## src/rtl/reorder_buffer.sv

```systemverilog
// reorder_buffer: in-order retirement queue of the Tomasulo core.
//   Allocates ROB tags (slot index + 1, tag 0 = NULL) to decoded instructions, captures
//   CDB results, retires at most one entry per cycle onto the registered commit bus, and
//   on a mispredicted branch emits a one-cycle rollback pulse with the redirect PC.
//   Completed-but-uncommitted values are exposed to dispatch through the Qj/Qk query ports.
// Ports:
//   clk, rst (async, active-high)
//   dec_*_in / dec_next_tag_out / dec_full_out      : dispatch allocation
//   dec_Qj/Qk_in, dec_Qj/Qk_ready_out, dec_Vj/Vk_out: operand queries (combinational)
//   cdb_*_in                                        : result broadcast
//   rob_commit_*_out                                : registered writeback pulse
//   rob_rollback_out, rob_redirect_pc_out           : registered flush pulse + fetch target
// Configuration:
//   ROB_QUERY_FWD_EN defined  -> queries also match the CDB broadcast of the same cycle.
//   ROB_QUERY_FWD_EN undefined-> queries see latched entry state only.
module reorder_buffer #(
  parameter int ROB_SIZE  = 16,
  parameter int TAG_WIDTH = 5
) (
  input  logic                 clk,
  input  logic                 rst,
  input  logic                 dec_valid_in,
  input  logic [4:0]           dec_rd_in,
  input  logic                 dec_has_rd_in,
  input  logic                 dec_is_branch_in,
  input  logic                 dec_pred_taken_in,
  input  logic [31:0]          dec_alt_pc_in,
  input  logic [TAG_WIDTH-1:0] dec_Qj_in,
  input  logic [TAG_WIDTH-1:0] dec_Qk_in,
  output logic [TAG_WIDTH-1:0] dec_next_tag_out,
  output logic                 dec_full_out,
  output logic                 dec_Qj_ready_out,
  output logic                 dec_Qk_ready_out,
  output logic [31:0]          dec_Vj_out,
  output logic [31:0]          dec_Vk_out,
  input  logic                 cdb_valid_in,
  input  logic [TAG_WIDTH-1:0] cdb_tag_in,
  input  logic [31:0]          cdb_data_in,
  input  logic                 cdb_taken_in,
  output logic                 rob_commit_signal_out,
  output logic [TAG_WIDTH-1:0] rob_commit_tag_out,
  output logic [31:0]          rob_commit_data_out,
  output logic [4:0]           rob_commit_target_out,
  output logic                 rob_rollback_out,
  output logic [31:0]          rob_redirect_pc_out
);

  localparam int IDX_W = $clog2(ROB_SIZE);
  localparam int CNT_W = IDX_W + 1;
  localparam logic [CNT_W-1:0]     FULL_CNT = CNT_W'(ROB_SIZE);
  localparam logic [CNT_W-1:0]     CNT_ONE  = CNT_W'(1);
  localparam logic [IDX_W-1:0]     IDX_ONE  = IDX_W'(1);
  localparam logic [TAG_WIDTH-1:0] TAG_ONE  = TAG_WIDTH'(1);
  localparam logic [TAG_WIDTH-1:0] TAG_NULL = TAG_WIDTH'(0);
  localparam logic [TAG_WIDTH-1:0] MAX_TAG  = TAG_WIDTH'(ROB_SIZE);

  // Tags above ROB_SIZE name no slot and are treated like NULL.
  function automatic logic tag_valid(input logic [TAG_WIDTH-1:0] t);
    return (t != TAG_NULL) && (t <= MAX_TAG);
  endfunction

  function automatic logic [IDX_W-1:0] tag_idx(input logic [TAG_WIDTH-1:0] t);
    logic [TAG_WIDTH-1:0] m;
    m = t - TAG_ONE;
    return m[IDX_W-1:0];
  endfunction

  logic [ROB_SIZE-1:0] busy_q, busy_d, ready_q, ready_d, has_rd_q, has_rd_d;
  logic [ROB_SIZE-1:0] is_branch_q, is_branch_d, pred_taken_q, pred_taken_d, taken_q, taken_d;
  logic [4:0]          rd_q     [ROB_SIZE];
  logic [4:0]          rd_d     [ROB_SIZE];
  logic [31:0]         data_q   [ROB_SIZE];
  logic [31:0]         data_d   [ROB_SIZE];
  logic [31:0]         alt_pc_q [ROB_SIZE];
  logic [31:0]         alt_pc_d [ROB_SIZE];
  logic [IDX_W-1:0]    head_q, head_d, tail_q, tail_d;
  logic [CNT_W-1:0]    count_q, count_d;

  logic                 commit_signal_q, commit_signal_d;
  logic [TAG_WIDTH-1:0] commit_tag_q, commit_tag_d;
  logic [31:0]          commit_data_q, commit_data_d;
  logic [4:0]           commit_target_q, commit_target_d;
  logic                 rollback_q, rollback_d;
  logic [31:0]          redirect_pc_q, redirect_pc_d;
  logic [TAG_WIDTH-1:0] next_tag_q, next_tag_d;

  logic                 retire, mispredict, do_dispatch, cdb_hit, commit_wr;
  logic [IDX_W-1:0]     cdb_idx;

  assign dec_full_out = (count_q == FULL_CNT);

  // Next-state of the queue: retire decision, CDB capture, allocation, registered outputs.
  always_comb begin
    busy_d       = busy_q;
    ready_d      = ready_q;
    has_rd_d     = has_rd_q;
    is_branch_d  = is_branch_q;
    pred_taken_d = pred_taken_q;
    taken_d      = taken_q;
    rd_d         = rd_q;
    data_d       = data_q;
    alt_pc_d     = alt_pc_q;
    head_d       = head_q;
    tail_d       = tail_q;
    count_d      = count_q;

    // Retirement looks only at latched state, so a CDB write to the head commits one edge later.
    retire      = busy_q[head_q] & ready_q[head_q];
    mispredict  = retire & is_branch_q[head_q] & (taken_q[head_q] != pred_taken_q[head_q]);
    commit_wr   = retire & ~is_branch_q[head_q] & has_rd_q[head_q] & (rd_q[head_q] != 5'd0);
    do_dispatch = dec_valid_in & ~dec_full_out & ~mispredict;
    cdb_idx     = tag_idx(cdb_tag_in);
    cdb_hit     = cdb_valid_in & tag_valid(cdb_tag_in) & busy_q[cdb_idx];

    if (mispredict) begin
      // Flush everything; same-edge dispatch and CDB are discarded.
      busy_d  = {ROB_SIZE{1'b0}};
      ready_d = {ROB_SIZE{1'b0}};
      head_d  = {IDX_W{1'b0}};
      tail_d  = {IDX_W{1'b0}};
      count_d = {CNT_W{1'b0}};
    end else begin
      if (cdb_hit) begin
        ready_d[cdb_idx] = 1'b1;
        data_d[cdb_idx]  = cdb_data_in;
        taken_d[cdb_idx] = cdb_taken_in;
      end else begin
        ready_d = ready_d;
      end
      if (retire) begin
        busy_d[head_q] = 1'b0;
        head_d         = head_q + IDX_ONE;
      end else begin
        head_d = head_q;
      end
      if (do_dispatch) begin
        busy_d[tail_q]       = 1'b1;
        ready_d[tail_q]      = 1'b0;
        has_rd_d[tail_q]     = dec_has_rd_in;
        rd_d[tail_q]         = dec_rd_in;
        is_branch_d[tail_q]  = dec_is_branch_in;
        pred_taken_d[tail_q] = dec_pred_taken_in;
        taken_d[tail_q]      = 1'b0;
        alt_pc_d[tail_q]     = dec_alt_pc_in;
        tail_d               = tail_q + IDX_ONE;
      end else begin
        tail_d = tail_q;
      end
      case ({do_dispatch, retire})
        2'b10:   count_d = count_q + CNT_ONE;
        2'b01:   count_d = count_q - CNT_ONE;
        default: count_d = count_q;
      endcase
    end

    commit_signal_d = commit_wr;
    commit_tag_d    = commit_wr ? (TAG_WIDTH'(head_q) + TAG_ONE) : TAG_NULL;
    commit_data_d   = commit_wr ? data_q[head_q] : 32'h0;
    commit_target_d = commit_wr ? rd_q[head_q] : 5'd0;
    rollback_d      = mispredict;
    redirect_pc_d   = mispredict ? alt_pc_q[head_q] : 32'h0;
    next_tag_d      = TAG_WIDTH'(tail_d) + TAG_ONE;
  end

  // State and output registers.
  always_ff @(posedge clk or posedge rst) begin
    if (rst) begin
      busy_q          <= {ROB_SIZE{1'b0}};
      ready_q         <= {ROB_SIZE{1'b0}};
      has_rd_q        <= {ROB_SIZE{1'b0}};
      is_branch_q     <= {ROB_SIZE{1'b0}};
      pred_taken_q    <= {ROB_SIZE{1'b0}};
      taken_q         <= {ROB_SIZE{1'b0}};
      for (int i = 0; i < ROB_SIZE; i++) begin
        rd_q[i]     <= 5'd0;
        data_q[i]   <= 32'h0;
        alt_pc_q[i] <= 32'h0;
      end
      head_q          <= {IDX_W{1'b0}};
      tail_q          <= {IDX_W{1'b0}};
      count_q         <= {CNT_W{1'b0}};
      commit_signal_q <= 1'b0;
      commit_tag_q    <= TAG_NULL;
      commit_data_q   <= 32'h0;
      commit_target_q <= 5'd0;
      rollback_q      <= 1'b0;
      redirect_pc_q   <= 32'h0;
      next_tag_q      <= TAG_ONE;
    end else begin
      busy_q          <= busy_d;
      ready_q         <= ready_d;
      has_rd_q        <= has_rd_d;
      is_branch_q     <= is_branch_d;
      pred_taken_q    <= pred_taken_d;
      taken_q         <= taken_d;
      for (int i = 0; i < ROB_SIZE; i++) begin
        rd_q[i]     <= rd_d[i];
        data_q[i]   <= data_d[i];
        alt_pc_q[i] <= alt_pc_d[i];
      end
      head_q          <= head_d;
      tail_q          <= tail_d;
      count_q         <= count_d;
      commit_signal_q <= commit_signal_d;
      commit_tag_q    <= commit_tag_d;
      commit_data_q   <= commit_data_d;
      commit_target_q <= commit_target_d;
      rollback_q      <= rollback_d;
      redirect_pc_q   <= redirect_pc_d;
      next_tag_q      <= next_tag_d;
    end
  end

  // Operand queries against latched entries, optionally bypassing the live CDB.
  always_comb begin
    dec_Qj_ready_out = 1'b0;
    dec_Vj_out       = 32'h0;
    dec_Qk_ready_out = 1'b0;
    dec_Vk_out       = 32'h0;
    if (tag_valid(dec_Qj_in) && busy_q[tag_idx(dec_Qj_in)] && ready_q[tag_idx(dec_Qj_in)]) begin
      dec_Qj_ready_out = 1'b1;
      dec_Vj_out       = data_q[tag_idx(dec_Qj_in)];
    end else begin
      dec_Qj_ready_out = 1'b0;
    end
    if (tag_valid(dec_Qk_in) && busy_q[tag_idx(dec_Qk_in)] && ready_q[tag_idx(dec_Qk_in)]) begin
      dec_Qk_ready_out = 1'b1;
      dec_Vk_out       = data_q[tag_idx(dec_Qk_in)];
    end else begin
      dec_Qk_ready_out = 1'b0;
    end
`ifdef ROB_QUERY_FWD_EN
    if (cdb_valid_in && (dec_Qj_in != TAG_NULL) && (cdb_tag_in == dec_Qj_in)) begin
      dec_Qj_ready_out = 1'b1;
      dec_Vj_out       = cdb_data_in;
    end else begin
      dec_Vj_out = dec_Vj_out;
    end
    if (cdb_valid_in && (dec_Qk_in != TAG_NULL) && (cdb_tag_in == dec_Qk_in)) begin
      dec_Qk_ready_out = 1'b1;
      dec_Vk_out       = cdb_data_in;
    end else begin
      dec_Vk_out = dec_Vk_out;
    end
`endif
  end

  assign dec_next_tag_out      = next_tag_q;
  assign rob_commit_signal_out = commit_signal_q;
  assign rob_commit_tag_out    = commit_tag_q;
  assign rob_commit_data_out   = commit_data_q;
  assign rob_commit_target_out = commit_target_q;
  assign rob_rollback_out      = rollback_q;
  assign rob_redirect_pc_out   = redirect_pc_q;

endmodule
```

## config.mk

```make
export PLATFORM = asap7
export DESIGN_NAME = reorder_buffer
export DESIGN_NICKNAME = d
export VERILOG_FILES = /design/src/rtl/reorder_buffer.sv
export SDC_FILE = /design/constraint.sdc
export NUM_CORES = 2
export LEC_CHECK = 0
export ABC_AREA = 1
export CAP_MARGIN = 20
export CORE_MARGIN = 1.2
export CORE_UTILIZATION = 60
export CORNER = BC
export CTS_CLUSTER_DIAMETER = 20
export DETAILED_ROUTE_END_ITERATION = 8
export DONT_BUFFER_PORTS = 1
export PLACE_DENSITY_LB_ADDON = 0.15
export SLEW_MARGIN = 25
export SYNTH_ARGS = -nofsm -noshare
export SYNTH_HDL_FRONTEND = slang
export SYNTH_SLANG_ARGS = --single-unit
```

## constraint.sdc

```tcl
# times in ps, capacitances in fF
create_clock -name clk -period 5530 [get_ports clk]
set_input_delay 1106 -clock clk [delete_from_list [all_inputs] [get_ports clk]]
set_output_delay 1106 -clock clk [all_outputs]
set_load 1 [all_outputs]
```

==> results_dict.tcl <==
set metrics [dict create \
    syn_avg_cell_area_sq_um 0.138 \
    p_leak_uw 0.508 \
    ctsHoldBuffers 0 \
    num_vias 79700 \
    cts_sinks 1294 \
    start_util_pct 60.5 \
    vias_per_cell 8.69 \
    crit_path_end "dec_Vj_out[25]" \
    clockBufferDepth 3 \
    rrSetupSlack_ps 4846 \
    period_minus_slack_ps 2651 \
    grt_pass1_wl_mm 42.3 \
    multi_input_area_sq_um 495 \
    startpoint "dec_Qj_in[1]" \
    netlist_area_sq_um 1090 \
    setup_violations 0 \
    grt_max_degree 158 \
    critPathArrivalTime_ps 1545 \
    maxCapViolCount 0 \
    hold_viol_final 0 \
    synth_top_area_share_pct 44.8 \
    path_class "in -> out" \
    ant_nets 0 \
    drc 0 \
    switching_share_pct 36.9 \
    whs_ps 44.5 \
    slew_violations 0 \
    drt_first_iter_violations 2489 \
    synth.area.top_cells "DFFASRHQNx1 45%, AO22x1 8.3%, NOR2x1 7.2%" \
    dp_hpwl_mm 16.9 \
    cts_root_buffer "BUFx16f" \
    start_kind "input port" \
    wire_per_inst_um 3.16 \
    cts_setup_buffers 0 \
    regArea_sq_um 491 \
    async_flop_share_pct 100 \
    drtPass1Iterations 6 \
    rows 157 \
    yosysTopAreaCell "DFFASRHQNx1" \
    p_int_uw 911 \
    critPathCaptureType "output pin" \
    h-tree-depth 3 \
    tns_ps 0 \
    die-area_sq_um 2040 \
    rr_startpoint "head_q[0]" \
    r2r-end "data_q[346]" \
    grt_pass1_vias 68900 \
    r2r_cells 14 \
    clkSlewWorstSetupHoldPaths_ps 15 \
    drive_above_1_share_pct 8.86 \
    die_w_um 45.1 \
    powerDensity_nw_per_um2 1240 \
    finalCritPeriodShare_pct 47.9 \
    synth_cells 7911 \
    timing.final.ws_setup_ps 2879 \
    pin_count 240 \
    diodes 0 \
    slew-limit-headroom_pct 6.46 \
    syn2layout_area_growth_pct 6.37 \
    rsz0062_at_grt "no" \
    cts_resized 0 \
    nets 8827 \
    place_inst 9041 \
    synth_warnings 1 \
    holdCritPathClass "reg -> reg" \
    die_y_um 45.1 \
    dp_slack_ps 2903 \
    pwr-share-comb_pct 40.7 \
    path_max_fanout 43 \
    max-vdd-ir-drop_mv 0.663 \
    seqPwrFrac_pct 37.2 \
    fin_skew_ps 12.2 \
    status "finished clean" \
    grt_overflow_total 0 \
    numPortBuffers 0 \
    cts_tree "built" \
    place_congestion 0.589 \
    synth.distinct_cells 43 \
    power.switching_uw 533 \
    coreArea_sq_um 1810 \
    track_usage_pct 16.6 \
    yosys_most_used_dff "DFFASRHQNx1" \
    routed_wl_mm 29.0 \
    fillers 9541 \
    clk-insertion-delay-late_ps 83 \
    tightest_slew_ps 299 \
    cp_data_required_time_ps 4424 \
    ys_seq_elements 1294 \
    clock_power_share_pct 22.1 \
    synth-seq-area-share_pct 44.8 \
    numCtsBuffers 69 \
    fin_cells 9181 \
    clock.fmax_mhz 377 \
]
-- worst max-delay path, cell delays in order --
cell and delay, ps:
NOR2x2 37, NOR2x1 73, NOR2x1 52, INVx2 56, BUFx6f 40, AOI21x1 15, OA21x2 56, OA211x2 60
-- power groups by stage --
stage	clock [uW]	sequential [uW]	combinational, uW
2_1_floorplan	0	569	508
3_3_place_gp	0	544	567
3_5_place_dp	0	545	572
4_1_cts	318	538	576
5_1_grt	329	542	611
6_report	319	537	588
-- cell type report --
| class | instances | share of cell area (%) |
|---|---|---|
| tie cells | 1294 | 4.86 |
| flip-flops and latches | 1294 | 42.1 |
| clock inverters | 24 | 0.232 |
| multi-input cells | 4598 | 42.5 |
| repair buffers | 101 | 1.18 |
| clock buffers | 102 | 2.96 |
| inverters | 1375 | 5.19 |
| well taps | 393 | 0.984 |
-- worst min-delay path by stage --
stage                  to  slack (ps)       start  cells after the start
5_1_grt        count_q[2]          46  count_q[2]                      1
3_5_place_dp   count_q[2]          44  count_q[2]                      1
4_1_cts        count_q[2]          44  count_q[2]                      1
2_1_floorplan  count_q[2]          42  count_q[2]                      1
3_3_place_gp   count_q[2]          44  count_q[2]                      1
6_report       count_q[2]          45  count_q[2]                      1
-- cells in the mapped netlist, drive strengths merged (4+ instances only) --
cell	count
DFFASRHQN	1294
AND2	63
AOI221	4
AO32	32
AOI211	34
OA21	266
NAND3	22
BUF	643
AO22	691
OA31	32
AOI21	67
OR4	14
AND5	9
OAI21	504
OR5	4
OA211	68
XOR2	13
AO21	834
NOR3	21
OR3	8
INV	1375
AOI22	29
NAND2	585
AO221	304
OAI22	26
NOR2	920
AND3	15
OA22	26
-- stage by stage --
| step | utilization, % | cell area, sq um | total power, uW |
|---|---|---|---|
| after CTS | 64.2 | 1160 | 1430 |
| after global placement | 62.1 | 1120 | 1110 |
| after global routing | 64.4 | 1160 | 1480 |
| after floorplan | - | 1150 | 1080 |
| final | 64.4 | 1160 | 1440 |
| after detailed placement | 62.1 | 1120 | 1120 |
-- cells by family after synthesis --
logic type	share of synthesized area [%]
AO/OA/AOI/OAI	31.0
buffers and inverters	10.1
AND/OR/NAND/NOR	13.8
flip-flops	44.8
XOR/XNOR	0.220
adder cells (fa/ha/maj)	0.0373
other	0.00399
-- layer usage --
metal	track usage, %	routed length [um]
M2	40.3	8930
M3	32.7	13700
M4	5.78	5540
M5	3.03	792
M6	0	10
M7	0	2
-- registers in the layout (all words and copies together), names as in the netlist, 5 cells and up --
signal / count
rob_redirect_pc_out: 32
rd_q: 80
alt_pc_q: 512
rob_commit_data_out: 32
rob_commit_target_out: 5
has_rd_q: 16
count_q: 5
taken_q: 16
data_q: 512
busy_q: 16
rob_commit_tag_out: 5
ready_q: 16
pred_taken_q: 16
is_branch_q: 16
dec_next_tag_out: 5
-- cells in the final DEF, fill, tap and decap left out, types with 8 or more instances in the layout --
master / netlist / final
AND2x2: 62 / 62
AND3x1: 15 / 14
AND5x1: 9 / 9
AO21x1: 834 / 834
AO221x1: 304 / 304
AO22x1: 691 / 691
AO32x1: 32 / 32
AOI211x1: 34 / 34
AOI21x1: 67 / 67
AOI22x1: 29 / 29
BUFx12: 0 / 11
BUFx16f: 0 / 22
BUFx2: 520 / 11
BUFx24: 0 / 60
BUFx3: 65 / 60
BUFx6f: 16 / 25
BUFx8: 0 / 11
DFFASRHQNx1: 1294 / 1294
INVx1: 1363 / 1357
INVx2: 11 / 15
INVx3: 0 / 8
NAND2x1: 563 / 550
NAND2x2: 22 / 35
NAND3x1: 22 / 22
NOR2x1: 907 / 895
NOR2x2: 13 / 25
NOR3x1: 20 / 20
OA211x2: 68 / 68
OA21x2: 266 / 266
OA22x2: 26 / 26
OA31x2: 32 / 32
OAI21x1: 504 / 504
OAI22x1: 26 / 26
OR3x1: 8 / 8
OR4x1: 14 / 14
TIEHIx1: 1 / 1294
XOR2x2: 13 / 13
No activity file was read; power rests on OpenSTA's default activity.
